===== config.mk =====
export PLATFORM = ihp-sg13g2
export DESIGN_NAME = spi_master_param
export DESIGN_NICKNAME = d
export VERILOG_FILES = /design/src/rtl/spi_master_param.sv
export SDC_FILE = /design/constraint.sdc
export NUM_CORES = 1
export LEC_CHECK = 0
export ABC_AREA = 1
export BUFFER_PORTS_ARGS = -buffer_cell sg13g2_buf_2
export CAP_MARGIN = 20
export CORE_MARGIN = 20
export CORE_UTILIZATION = 45
export CTS_BUF_LIST = sg13g2_buf_4 sg13g2_buf_8
export DETAILED_ROUTE_END_ITERATION = 6
export PLACE_DENSITY = 0.65
export SYNTH_ARGS = -nofsm -noshare
export SYNTH_HDL_FRONTEND = slang
export SYNTH_SLANG_ARGS = --single-unit

===== constraint.sdc =====
create_clock -name clk -period 2.5 [get_ports clk]
set_input_delay 0.375 -clock clk [delete_from_list [all_inputs] [get_ports clk]]
set_output_delay 0.375 -clock clk [all_outputs]
set_load 0.05 [all_outputs]

===== src/rtl/spi_master_param.sv =====
// Purpose: SPI master with configurable word width, SCK divider, CPOL/CPHA mode and chip select.
// Latency: done is raised (2*DATA_W+2)*(div+1) cycles after the cycle following an accepted start.
// Backpressure: start is only accepted while idle; requests made while busy are dropped, not queued.
//
// Ports:
//   clk, rst            - system clock, synchronous active-high reset
//   start               - transfer request, sampled only in IDLE
//   din, cs_sel, div,   - transfer configuration, latched when start is accepted
//   cpol, cpha
//   miso                - serial data from the slave, sampled straight into the receive register
//   mosi, sck, cs_n     - registered serial interface outputs
//   dout                - last received word, updated together with the done pulse
//   busy, done          - busy from the cycle after accept to the end of the gap; one-cycle done pulse
module spi_master_param #(
    parameter int  DATA_W  = 32,
    parameter int  NUM_CS  = 4,
    parameter int  DIV_W   = 8,
    parameter int  GAP_CYC = 8,
    localparam int SEL_W   = (NUM_CS > 1) ? $clog2(NUM_CS) : 1
) (
    input  logic              clk,
    input  logic              rst,
    input  logic              start,
    input  logic [DATA_W-1:0] din,
    input  logic [SEL_W-1:0]  cs_sel,
    input  logic [DIV_W-1:0]  div,
    input  logic              cpol,
    input  logic              cpha,
    input  logic              miso,
    output logic              mosi,
    output logic              sck,
    output logic [NUM_CS-1:0] cs_n,
    output logic [DATA_W-1:0] dout,
    output logic              busy,
    output logic              done
);

    typedef enum logic [2:0] {
        S_IDLE,
        S_SETUP,
        S_XFER,
        S_HOLD,
        S_GAP
    } state_t;

    localparam int EDGE_W = $clog2(2 * DATA_W + 1);
    localparam int GAP_W  = (GAP_CYC > 1) ? $clog2(GAP_CYC) : 1;

    localparam logic [EDGE_W-1:0] LAST_EDGE     = EDGE_W'(2 * DATA_W);
    localparam logic [EDGE_W-1:0] PRE_LAST_EDGE = EDGE_W'(2 * DATA_W - 1);
    localparam logic [GAP_W-1:0]  GAP_LAST      = GAP_W'(GAP_CYC - 1);

    state_t              state_q,  state_d;
    logic [DIV_W-1:0]    hp_cnt_q, hp_cnt_d;
    logic [DIV_W-1:0]    div_q,    div_d;
    logic [EDGE_W-1:0]   edge_q,   edge_d;
    logic [GAP_W-1:0]    gap_q,    gap_d;
    logic [DATA_W-1:0]   tx_q,     tx_d;
    logic [DATA_W-1:0]   rx_q,     rx_d;
    logic [DATA_W-1:0]   dout_q,   dout_d;
    logic                cpol_q,   cpol_d;
    logic                cpha_q,   cpha_d;
    logic                sck_q,    sck_d;
    logic                mosi_q,   mosi_d;
    logic                busy_q,   busy_d;
    logic                done_q,   done_d;
    logic [NUM_CS-1:0]   cs_n_q,   cs_n_d;

    logic [NUM_CS-1:0]   cs_dec;
    logic                hp_expired;
    logic                fire_edge;
    logic                leading;

    // An out-of-range index matches no line, so every chip select stays high.
    always_comb begin
        cs_dec = '1;
        for (int i = 0; i < NUM_CS; i++) begin
            if (cs_sel == SEL_W'(i)) begin
                cs_dec[i] = 1'b0;
            end
        end
    end

    always_comb begin
        state_d    = state_q;
        hp_cnt_d   = hp_cnt_q;
        div_d      = div_q;
        edge_d     = edge_q;
        gap_d      = gap_q;
        tx_d       = tx_q;
        rx_d       = rx_q;
        dout_d     = dout_q;
        cpol_d     = cpol_q;
        cpha_d     = cpha_q;
        sck_d      = sck_q;
        mosi_d     = mosi_q;
        busy_d     = busy_q;
        done_d     = 1'b0;
        cs_n_d     = cs_n_q;
        fire_edge  = 1'b0;
        hp_expired = (hp_cnt_q == div_q);
        // edge_q counts edges already issued, so the next one is odd (leading) when edge_q is even.
        leading    = ~edge_q[0];

        case (state_q)
            S_IDLE: begin
                if (start) begin
                    state_d  = S_SETUP;
                    hp_cnt_d = '0;
                    edge_d   = '0;
                    div_d    = div;
                    cpol_d   = cpol;
                    cpha_d   = cpha;
                    tx_d     = din;
                    sck_d    = cpol;
                    // Mode with cpha=0 must have the MSB on the wire before the first edge.
                    mosi_d   = cpha ? 1'b0 : din[DATA_W-1];
                    cs_n_d   = cs_dec;
                    busy_d   = 1'b1;
                end
            end
            S_SETUP: begin
                if (hp_expired) begin
                    hp_cnt_d  = '0;
                    fire_edge = 1'b1;
                    state_d   = S_XFER;
                end else begin
                    hp_cnt_d = hp_cnt_q + DIV_W'(1);
                end
            end
            S_XFER: begin
                // Each half-period starts with an edge; the half-period after the final
                // edge carries sck back at cpol before HOLD begins.
                if (hp_expired) begin
                    hp_cnt_d = '0;
                    if (edge_q == LAST_EDGE) begin
                        state_d = S_HOLD;
                    end else begin
                        fire_edge = 1'b1;
                    end
                end else begin
                    hp_cnt_d = hp_cnt_q + DIV_W'(1);
                end
            end
            S_HOLD: begin
                if (hp_expired) begin
                    hp_cnt_d = '0;
                    cs_n_d   = '1;
                    done_d   = 1'b1;
                    dout_d   = rx_q;
                    mosi_d   = 1'b0;
                    gap_d    = '0;
                    state_d  = S_GAP;
                end else begin
                    hp_cnt_d = hp_cnt_q + DIV_W'(1);
                end
            end
            S_GAP: begin
                if (gap_q == GAP_LAST) begin
                    busy_d  = 1'b0;
                    state_d = S_IDLE;
                end else begin
                    gap_d = gap_q + GAP_W'(1);
                end
            end
            default: begin
                state_d = S_IDLE;
            end
        endcase

        if (fire_edge) begin
            sck_d  = ~sck_q;
            edge_d = edge_q + EDGE_W'(1);
            // miso is taken on the clk edge that launches the sampling sck edge.
            if (leading ^ cpha_q) begin
                rx_d = {rx_q[DATA_W-2:0], miso};
            end
            if (cpha_q && leading) begin
                mosi_d = tx_q[DATA_W-1];
                tx_d   = {tx_q[DATA_W-2:0], 1'b0};
            end else if (!cpha_q && !leading && (edge_q != PRE_LAST_EDGE)) begin
                // MSB already went out at accept, so the next bit is one below the top.
                mosi_d = tx_q[DATA_W-2];
                tx_d   = {tx_q[DATA_W-2:0], 1'b0};
            end
        end
    end

    always_ff @(posedge clk) begin
        if (rst) begin
            state_q  <= S_IDLE;
            hp_cnt_q <= '0;
            div_q    <= '0;
            edge_q   <= '0;
            gap_q    <= '0;
            tx_q     <= '0;
            rx_q     <= '0;
            dout_q   <= '0;
            cpol_q   <= 1'b0;
            cpha_q   <= 1'b0;
            sck_q    <= 1'b0;
            mosi_q   <= 1'b0;
            busy_q   <= 1'b0;
            done_q   <= 1'b0;
            cs_n_q   <= '1;
        end else begin
            state_q  <= state_d;
            hp_cnt_q <= hp_cnt_d;
            div_q    <= div_d;
            edge_q   <= edge_d;
            gap_q    <= gap_d;
            tx_q     <= tx_d;
            rx_q     <= rx_d;
            dout_q   <= dout_d;
            cpol_q   <= cpol_d;
            cpha_q   <= cpha_d;
            sck_q    <= sck_d;
            mosi_q   <= mosi_d;
            busy_q   <= busy_d;
            done_q   <= done_d;
            cs_n_q   <= cs_n_d;
        end
    end

    assign mosi = mosi_q;
    assign sck  = sck_q;
    assign cs_n = cs_n_q;
    assign dout = dout_q;
    assign busy = busy_q;
    assign done = done_q;

endmodule


**Word level (Yosys, flattened, before mapping)**

Cells that the tools add are included.

- Input port bits: 48
- Bits in registers: 134
- Output and inout port bits: 40
- Word-level logic and storage cells: 107

- Reduce and logical (&&, ||, !) cells: 23
- Mux-type cells: 45
- Equality and inequality tests: 18
- Add/subtract/negate cells: 3
- Bitwise gates (word level): 4

Operators with widths:

| operator | count |
|---|---|
| 2-to-1 mux 32 bit | 5 |
| 2-to-1 mux 3 bit | 8 |
| 2-to-1 mux 7 bit | 3 |
| 2-to-1 mux 1 bit | 18 |
| 2-to-1 mux 8 bit | 2 |
| case mux 8 bit (2 select lines) | 1 |
| case mux 3 bit (5 select lines) | 1 |
| inequality test 2 bit (second input constant) | 7 |
| nonzero test 2 bit | 6 |
| AND reduction 2 bit | 5 |
| AND reduction 3 bit | 3 |
| adder 8 x 1 -> 8 bit (second input constant) | 1 |
| == test 8 bit | 1 |
| 2-to-1 mux 4 bit | 2 |
| case mux 4 bit (2 select lines) | 1 |
| adder 7 x 1 -> 7 bit (second input constant) | 1 |
| == test 7 bit (second input constant) | 1 |
| inequality test 7 x 6 -> 1 bit (second input constant) | 1 |
| == test 3 x 2 -> 1 bit (second input constant) | 2 |
| == test 3 bit (second input constant) | 2 |
| case mux 1 bit (2 select lines) | 3 |
| case mux 3 bit (2 select lines) | 1 |
| AND reduction 6 bit | 1 |
| == test 2 bit (second input constant) | 2 |
| 11 further kinds | 15 |

**Logic depth before layout (Yosys ltp)**

Gate-level depths: netlist of the first run.

- Depth after elaboration: 6
- Mapped depth: 13

**Least setup slack after synthesis of the first run**

OpenSTA, ideal clock, no wires.

- Path kind: input -> register
- From: input start
- To: register hp_cnt_q[7]
- Setup time: 0.123 ns
- Data arrival time: 1.094 ns
- Path buffers: 0
- Required time: 2.377 ns
- Path slack: 1.284 ns
- Stages: 9
- Cell sequence: inv_1 > a21oi_1 > nand2_1 > nor2b_1 > nand2_1 > nor2b_1 > nand2_1 > o21ai_1 > a21oi_1

- Word-level cells in the longest chain between the ends: 2

Ends and longest elaborated chain:

| element | line | source |
|---|---|---|
| start: declaration | 23 | `input logic start,` |
| inequality test 2 bit (no source line) | n/a |  |
| AND reduction 2 bit (no source line) | n/a |  |
| end signal: assignment | 208 | `hp_cnt_q <= hp_cnt_d;` |
| end: declaration | 54 | `logic [DIV_W-1:0] hp_cnt_q, hp_cnt_d;` |

No other way between the ends.
A chain may end at the register's enable or synchronous reset.

**Final worst setup path of the first run**

- From: register edge_q[0]
- To: register tx_q[8]

- Word-level cells in the longest chain between the ends: 5

Ends and longest elaborated chain:

| element | line | source |
|---|---|---|
| start: declaration | 56 | `logic [EDGE_W-1:0] edge_q, edge_d;` |
| start signal: assignment | 210 | `edge_q <= edge_d;` |
| == test 7 bit (tied with other cells) | 136 | `if (edge_q == LAST_EDGE) begin` |
| 2-to-1 mux 1 bit / logical AND 1 bit (equally long branches) | 136, 181 |  |
| 2-to-1 mux 1 bit / 2-to-1 mux 32 bit (equally long branches) | 134, 181 |  |
| case mux 1 bit (2 select lines) / 2-to-1 mux 32 bit (equally long branches) | 105, 178 |  |
| 2-to-1 mux 32 bit * | 171 | `if (fire_edge) begin` |
| end signal: assignment | 212 | `tx_q <= tx_d;` |
| end: declaration | 58 | `logic [DATA_W-1:0] tx_q, tx_d;` |

Mark *: on every way between the ends. The rest lies on a longest branch, timed or not.

==> results.yml, run 1 <==
critical_path:
  cp.arrival_ns: 1.96
  slowest_delay_ns: 0.24
  crit_required_ns: 2.67
  slowest_stage: "dfrbpq_1"
  start_kind: "flop"
  crit_family: "simple AND/OR/NAND/NOR gates"
  crit_path_end_kind: "flop"
  critical_path_class: "reg -> reg"
  cp_max_fo: 8
  path_cells: "nand2_2 -> nor2_2 -> nand2_1 -> nor2_2 -> nand2_1 -> nand2_1 -> nand2b_1 -> nand2_2 -> buf_2 -> buf_2 -> buf_2 -> nor2_2 -> nor3_2"
  timing.critical_path.buf_inv: 3
layout:
  multi_input_area_um2: 5093
  layout.cells.non_filler: 1030
  antenna_cells: 0
  nNetsFinal: 1074
  syn2layout_area_growth_pct: 20.49
  final.fill_count: 1589
  utilization: 0.5521
  register_area_um2: 6565
  drive_above_1_share: 0.3291
placed_design:
  port_buffers: 87
  preCtsSetupSlack_ns: 0.7262
  post-dp-hpwl_um: 15850
  dp_cells: 975
  gp_congestion: 0.5173
routing:
  wl_um: 20810
  drc_errors: 0
  routedWlPerCell_um: 20.20
  drtIter0Drc: 155
  viasPerCell: 4.998
  drtAntennaViolNets: 0
  dr_wl_metal4_um: 111
  wl_metal3_um: 9443
  firstDrtPassIters: 6
  vias: 5148
  wl_metal2_um: 11260
clock_tree:
  path_clk_slew_ns: 0.03
  insertion_delay_ns: 0.30
  cts-root-buf: "buf_8"
  htreeDepth: 5
  cts_setup_buffers: 0
  cts_made_buffers: 49
  cts_tree: "done"
  clk_path_buf_depth: 3
  hold_buffers: 0
  ctsResizeCount: 0
  cts_sinks: 134
timing:
  finalSetupViolCount: 0
  grt_setup_unrepaired: "false"
  relSlewSlack: 0.8757
  layout_min_cycle_time_ns: 1.795
  worst_pin_slew_ns: 0.3117
  setup_slack_ns: 0.7049
  hold_viol_final: 0
  drv_fanout: 1
  timing.setup.tns_ns: 0
  finalMaxSlewViolations: 0
  fin_skew_ns: 0.007187
  fmax_mhz: 557.1
  period_share: 0.7180
status:
  violations: "fanout limit"
  status: "finished with violations"
die:
  pin_count: 88
  die_height_um: 209.2
  tap_cells: 0
  initial_core_util: 0.4582
  num_rows: 44
  dieWidth_um: 209.2
  dieArea_um2: 43750
  core_um2: 28100
power_and_ir_drop:
  p_comb_frac: 0.200
  total_power_mw: 7.189
  worst_ir_drop_vdd_v: 0.008428
  powerDensity_nw_per_um2: 463.4
  intPower_mw: 5.442
  clkPwrFrac: 0.298
  seq_power_share: 0.501
  p_sw_frac: 0.2428
  leakagePower_nw: 872.5
  p_switching_mw: 1.746
worst_hold_path:
  min_path_type: "in -> reg"
synth:
  synth.distinct_cells: 30
  syn_area_um2: 12880
  ys_ff_latch: 134
  avgSynthCellArea_um2: 17.38
  synth_most_common_cell: "dfrbpq_1"
  synth.top_cells.by_count: "dfrbpq_1, nor2_2, a21oi_1, inv_1, nor3_2"
  synth.largest_area_cell: "dfrbpq_1"
  seq_area_frac_synth: 0.5098
  synthTopCellsByArea: "dfrbpq_1, nor2_2, nor3_2, a21oi_1, o21ai_1"
  synth_warnings: 1
  synth_ff_type: "dfrbpq_1"
  yosysTopAreaCellShare: 0.5098
  syn_inst: 741
grt:
  antenna_found_initial: 0
  gr-total-overflow: 0
  grt_max_degree: 17
  gr-usage-all-layers: 0.06553
  grt_pass1_vias: 5580
  grt_pass1_wl_um: 33790
flow_run:
  maxCapViolations: 0
## flip-flops by register name, indices dropped and copies added (netlist names)
register / cells
state_q: 3
sck: 1
busy: 1
hp_cnt_q: 8
cpha_q: 1
gap_q: 3
tx_q: 32
done: 1
cs_n: 4
div_q: 8
mosi: 1
edge_q: 7
rx_q: 32
dout: 32
## routing by layer
layer,global-route usage,vias to the layer above,part of all wire
Metal1,-,2944,-
Metal2,0.1570,2181,0.54
Metal3,0.1101,23,0.45
Metal4,0,0,0.0053
Metal5,0,-,0
## logic make-up (layout without fill, tap and decap cells)
group,after synthesis,count (layout),share of synthesized area
buffers and inverters,118,274,0.09412
DFF,134,134,0.5098
AOI/OAI and AO/OA,145,145,0.1029
other,1,134,0.0005636
and+or+nand+nor,335,335,0.2836
xor gates and xnor gates,8,8,0.009018
## final timing paths
path | start | endpoint | slack, ns | cells after the start
worst max register to register | edge_q[0] | tx_q[8] | 0.70 | 13
worst min-delay path | rst | busy | 0.21 | 2
worst max-delay path | edge_q[0] | tx_q[8] | 0.70 | 13
worst min register to register | dout[27] | dout[27] | 0.28 | 2
## cell type report
class,count,area share
sequential,134,0.4231
multi-input combinational,488,0.3283
timing repair buffer,147,0.08011
clock buffer,49,0.07449
tie,134,0.06268
inverter,72,0.02924
clock inverter,6,0.002105
## power by group through the flow
| stage | clock network [mW] | logic (mW) | registers, mW |
|---|---|---|---|
| 3_3_place_gp | 0 | 1.43 | 3.63 |
| 2_1_floorplan | 0 | 1.20 | 3.67 |
| 4_1_cts | 2.18 | 1.45 | 3.61 |
| 3_5_place_dp | 0 | 1.44 | 3.63 |
| 6_report | 2.14 | 1.44 | 3.60 |
| 5_1_grt | 2.29 | 1.62 | 3.64 |
## placed cells by master (no fill, tap or decap)
cell type  synthesis  routed
inv_16             2       2
nor2_2            95      95
nor2b_2           29      29
nor2b_1           38      38
and2_1             1       1
tiehi              1     134
a21oi_1           89      89
a21oi_2            1       1
buf_4              0       1
xnor2_1            8       8
and3_1             1       1
o21ai_1           54      54
nor2_1            34      34
or2_1              1       1
nand2b_1           3       3
dfrbpq_1         134     134
nor3_1            15      15
nor4_1             2       2
buf_8             11      49
inv_2              2       2
inv_1             68      74
nand2_2            7       7
nor4_2             1       1
a21o_1             1       1
buf_2              9      93
nand3b_1           2       2
nor3_2            59      59
nand2_1           39      39
nand3_1            8       8
buf_1             20      53
## metrics by stage
| stage | hold slack (ns) | area (um^2) |
|---|---|---|
| finish | 0.2120 | 15510 |
| global route | 0.1915 | 15510 |
| CTS | 0.1931 | 15510 |
| detailed placement | 0.2794 | 14330 |
| global placement | 0.2762 | 14330 |
| floorplan | 0.2702 | 13840 |
Note: power is estimated with default switching activity, not from simulation.
==> run 2: changes to the inputs <==
Clock period 2.5 ns to 1.9 ns, I/O delays scaled along.
==> results.yml, run 2 (synthesis gave the netlist of run 1 again) <==
status:
  status: "finished with violations"
  violations: "fanout limit"
grt:
  grt_pass1_wl_um: 33790
  grt_max_degree: 17
  gr-usage-all-layers: 0.06591
  antenna_found_initial: 0
  grt_pass1_vias: 5525
  gr-total-overflow: 0
placed_design:
  post-dp-hpwl_um: 15950
  gp_congestion: 0.5171
  port_buffers: 87
  place_area_um2: 14390
  preCtsSetupSlack_ns: 0.2995
routing:
  firstDrtPassIters: 4
  vias: 5109
  drtAntennaViolNets: 0
  routedWlPerCell_um: 20.06
  drc_errors: 0
  viasPerCell: 4.913
  wl_um: 20860
  drtIter0Drc: 183
layout:
  design_area_um2: 15570
  final_cell_mix: "dfrbpq_1, tiehi, nor2_2"
  antenna_cells: 0
  drive_above_1_share: 0.3221
  syn2layout_area_growth_pct: 20.95
  nNetsFinal: 1084
  final.fill_count: 1612
worst_hold_path:
  min_path_type: "in -> reg"
die:
  tap_cells: 0
  pin_count: 88
  num_rows: 44
  dieArea_um2: 43750
  die_height_um: 209.2
  initial_core_util: 0.4582
  dieWidth_um: 209.2
  core_um2: 28100
clock_tree:
  insertion_delay_ns: 0.31
  ctsResizeCount: 0
  cts_sinks: 134
  cts_made_buffers: 49
  clk_path_buf_depth: 3
  cts_setup_buffers: 0
  path_clk_slew_ns: 0.02
  hold_buffers: 0
  htreeDepth: 5
  cts_tree: "done"
  cts-root-buf: "buf_8"
timing:
  setup_slack_ns: 0.3237
  timing.setup.tns_ns: 0
  period_share: 0.8296
  fmax_mhz: 634.4
  worst_pin_slew_ns: 0.2648
  finalSetupViolCount: 0
  layout_min_cycle_time_ns: 1.576
  relSlewSlack: 0.8944
  finalMaxSlewViolations: 0
  fin_skew_ns: 0.01281
  grt_setup_unrepaired: "false"
  hold_viol_final: 0
  drv_fanout: 1
critical_path:
  cp_max_fo: 8
  slowest_delay_ns: 0.26
  start_kind: "flop"
  path_cells: "xnor2_1 -> nand2_1 -> nor2_1 -> nand2_2 -> a21oi_2 -> nand2_2 -> inv_16 -> buf_1 -> nor2b_2 -> nor3_2"
  r2r_slack_ns: 0.32
  critical_path_class: "reg -> reg"
  crit_required_ns: 2.07
  crit_path_end_kind: "flop"
  slowest_stage: "nand2_2"
  crit_top_cell: "nand2_2"
  cp.arrival_ns: 1.75
power_and_ir_drop:
  worst_ir_drop_vdd_v: 0.007382
  powerDensity_nw_per_um2: 605.9
  leakagePower_nw: 860.5
flow_run:
  maxCapViolations: 0
## run 2: cell count changes in the layout (fill, tap and decap cells not counted), sizes merged
cell and delta:
buf +10
## run 2: stage by stage
step / util / total power [mW] / std cells / hold WS, ns
5_1_grt: 0.5542 / 9.910 / 1040 / 0.1269
4_1_cts: 0.5542 / 9.517 / 1040 / 0.1265
3_5_place_dp: 0.5119 / 6.682 / 985 / 0.2787
2_1_floorplan: - / 6.404 / 874 / 0.2702
6_report: 0.5542 / 9.436 / 1040 / 0.1474
3_3_place_gp: 0.5119 / 6.655 / 985 / 0.2753
## run 2: layout make-up
class	instances	area [um^2]	share of cell area
Clock buffer	49	1156	0.07421
Sequential cell	134	6565	0.4215
Clock inverter	6	32.66	0.002097
Tie cell	134	972.5	0.06244
Inverter	72	453.6	0.02912
Multi-Input combinational cell	488	5093	0.3270
Timing Repair Buffer	157	1303	0.08364
## run 2: report_power, final
group / switching (mW) / total [mW] / internal, mW
combinational: 1.12 / 1.90 / 0.779
clock: 0.909 / 2.80 / 1.89
sequential: 0.247 / 4.74 / 4.49
total: 2.27 / 9.44 / 7.16
## run 2: worst max-delay path: cells and delay by family, from the launching register on
kind / cells / cell delay (ns)
buffers and inverters: 2 / 0.29
DFF: 1 / 0.21
and+or+nand+nor: 6 / 0.70
AOI/OAI and AO/OA: 1 / 0.15
xor gates and xnor gates: 1 / 0.11
## run 2: worst paths after layout
path               start       end  cells after the start
min               div[7]  div_q[7]                      3
max reg2reg  hp_cnt_q[6]  tx_q[25]                     10
min reg2reg     dout[14]  dout[14]                      2
max          hp_cnt_q[6]  tx_q[25]                     10
## run 2: per-layer routing
metal   track usage  up-vias  wire (um)
Metal1            -     2965          -
Metal2       0.1626     2119      11500
Metal3       0.1071       25       9225
Metal4            0        0        137
Metal5            0        -          0
==> run 3: changes to the inputs <==
Settings changed: ABC_AREA 1 to 0, PLACE_DENSITY 0.65 to 0.69.
Clock period 1.9 ns to 1.3 ns, I/O delays scaled along.
==> results.yml, run 3 <==
placed_design:
  preCtsSetupSlack_ns: -0.1488
  port_buffers: 87
  dp_cells: 956
  post-dp-hpwl_um: 16860
  place_area_um2: 14480
  gp_congestion: 0.4936
routing:
  viasPerCell: 5.334
  routedWlPerCell_um: 22.78
  drc_errors: 0
  drtAntennaViolNets: 0
  vias: 5526
  wl_um: 23600
  firstDrtPassIters: 4
  drtIter0Drc: 282
clock_tree:
  cts-root-buf: "buf_8"
  cts_tree: "done"
  insertion_delay_ns: 0.31
  path_clk_slew_ns: 0.03
  cts_made_buffers: 49
  cts_sinks: 134
  htreeDepth: 5
  clk_path_buf_depth: 3
synth:
  synth_ff_type: "dfrbpq_1"
  ys_ff_latch: 134
  yosysTopAreaCellShare: 0.5430
  muxShareOfSynthArea: 0.09335
  synth_warnings: 1
  seq_area_frac_synth: 0.5430
  synth_comb_area_leader: "simple AND/OR/NAND/NOR gates"
  synthTopCellsByArea: "dfrbpq_1, mux2_1, nor3_1, nand2_1, a21oi_1"
  synth.top_cells.by_count: "dfrbpq_1, nand2_1, nor3_1, a21oi_1, mux2_1"
  syn_area_um2: 12090
  avgSynthCellArea_um2: 17.96
  synth_most_common_cell: "dfrbpq_1"
  yosys.area_share.simple: 0.2088
  synth_xor_area_frac: 0.02161
  syn_inst: 673
  synth_compound_area_frac: 0.07984
  synth.largest_area_cell: "dfrbpq_1"
  synth.distinct_cells: 36
die:
  num_rows: 42
  dieWidth_um: 203.9
  die_height_um: 203.9
  tap_cells: 0
  pin_count: 88
  core_um2: 25990
  initial_core_util: 0.4652
  dieArea_um2: 41580
layout:
  layout_commonest_cell: "tiehi"
  design_area_um2: 17060
  final_cell_mix: "tiehi, dfrbpq_1, buf_2"
  drive_above_1_share: 0.3147
  antenna_cells: 0
  syn2layout_area_growth_pct: 41.11
  nNetsFinal: 1079
  utilization: 0.6565
  layout.cells.non_filler: 1036
status:
  status: "finished with violations"
  violations: "fanout limit, setup timing"
grt:
  grt_pass1_wl_um: 36010
  antenna_found_initial: 0
  gr-total-overflow: 0
  gr-usage-all-layers: 0.07426
  grt_pass1_vias: 5712
  grt_max_degree: 17
critical_path:
  r2r_end: "dout[25]"
  critical_path_class: "reg -> reg"
  cp.arrival_ns: 1.55
  start_kind: "flop"
  crit_required_ns: 1.48
  cp_max_fo: 8
  crit_path_end_kind: "flop"
  r2r_slack_ns: -0.07
  worstReg2RegStart: "div_q[1]"
  rr_worst_depth: 9
timing:
  hold_viol_final: 0
  hold_slack_ns: 0.07001
  setup_slack_ns: -0.07156
  fin_skew_ns: 0.01006
  grt_setup_unrepaired: "true"
  drv_fanout: 1
  finalSetupViolCount: 100
  worst_pin_slew_ns: 0.2466
  layout_min_cycle_time_ns: 1.372
  period_share: 1.055
  relSlewSlack: 0.9016
  fmax_mhz: 729.1
  finalMaxSlewViolations: 0
power_and_ir_drop:
  powerDensity_nw_per_um2: 810.2
  worst_ir_drop_vdd_v: 0.01359
  leakagePower_nw: 685.5
flow_run:
  maxCapViolations: 0
worst_hold_path:
  holdPathEnd: "div_q[0]"
  hp-start: "div[0]"
  min_path_cells: 3
  min_path_type: "in -> reg"
-- run 3: cell types whose count changed in the layout (fill, tap and decap cells not counted), moves of 41 or more --
| cell | delta |
|---|---|
| nor2_2 | -93 |
| inv_1 | -59 |
| nand2_1 | +49 |
| mux2_1 | +60 |
| a21oi_1 | -53 |
| a21oi_2 | +41 |
-- run 3: area by class of cell --
class | count | area, um^2
Fill cell | 1253 | 8927
Sequential cell | 134 | 6581
Multi-Input combinational cell | 472 | 5523
Timing Repair Buffer | 232 | 2745
Clock buffer | 49 | 1156
Tie cell | 134 | 972.5
Inverter | 8 | 43.55
Clock inverter | 7 | 38.10
-- run 3: worst max-delay path by stage --
| stage | from | end | slack, ns | depth (start not counted) |
|---|---|---|---|---|
| 2_1_floorplan | hp_cnt_q[3] | rx_q[10] | -0.05 | 8 |
| 3_3_place_gp | state_q[0] | tx_q[14] | -0.11 | 7 |
| 3_5_place_dp | state_q[0] | tx_q[17] | -0.15 | 7 |
| 4_1_cts | div_q[3] | rx_q[9] | -0.04 | 8 |
| 5_1_grt | div_q[6] | gap_q[0] | -0.17 | 9 |
| 6_report | div_q[1] | dout[25] | -0.07 | 9 |
-- run 3: what timing repair did --
action	4_1_cts	5_1_grt
hold buffers	0	0
setup endpoints to repair	42	122
pin swaps	34	49
gates resized for setup	46	121
setup buffers	15	10
-- run 3: cell families after synthesis --
logic type | count (synthesis)
compound gates | 104
xor+xnor | 18
buf+inv | 66
flops | 134
mux | 62
other cells | 1
simple gates | 288
-- run 3: stage by stage --
stage	TNS (ns)	power (mW)
finish	-4.245	13.82
floorplan	-1.595	7.874
global route	-13.01	14.35
detailed placement	-3.200	8.737
CTS	-1.833	13.06
global placement	-2.564	8.718
-- run 3: where the power goes --
group          total [mW]  switching (mW)  internal, mW
logic                3.49            1.66          1.83
clock network        4.12            1.35          2.77
registers            6.21           0.157          6.06
total                13.8            3.16          10.7
-- run 3: critical path, stage by stage, from the launching register on --
cell and delay [ns]:
dfrbpq_2 0.18, xor2_1 0.11, nor4_2 0.18, buf_2 0.13, buf_1 0.10, nand4_1 0.20, buf_8 0.15, buf_4 0.10
nand2_1 0.05, a21oi_1 0.05
-- run 3: layer usage --
| layer | routed length [um] | up-vias | track usage |
|---|---|---|---|
| Metal3 | 9326 | 100 | 0.1121 |
| Metal5 | 0 | - | 0 |
| Metal2 | 13740 | 2414 | 0.1942 |
| Metal4 | 527 | 0 | 0 |
| Metal1 | - | 3012 | - |
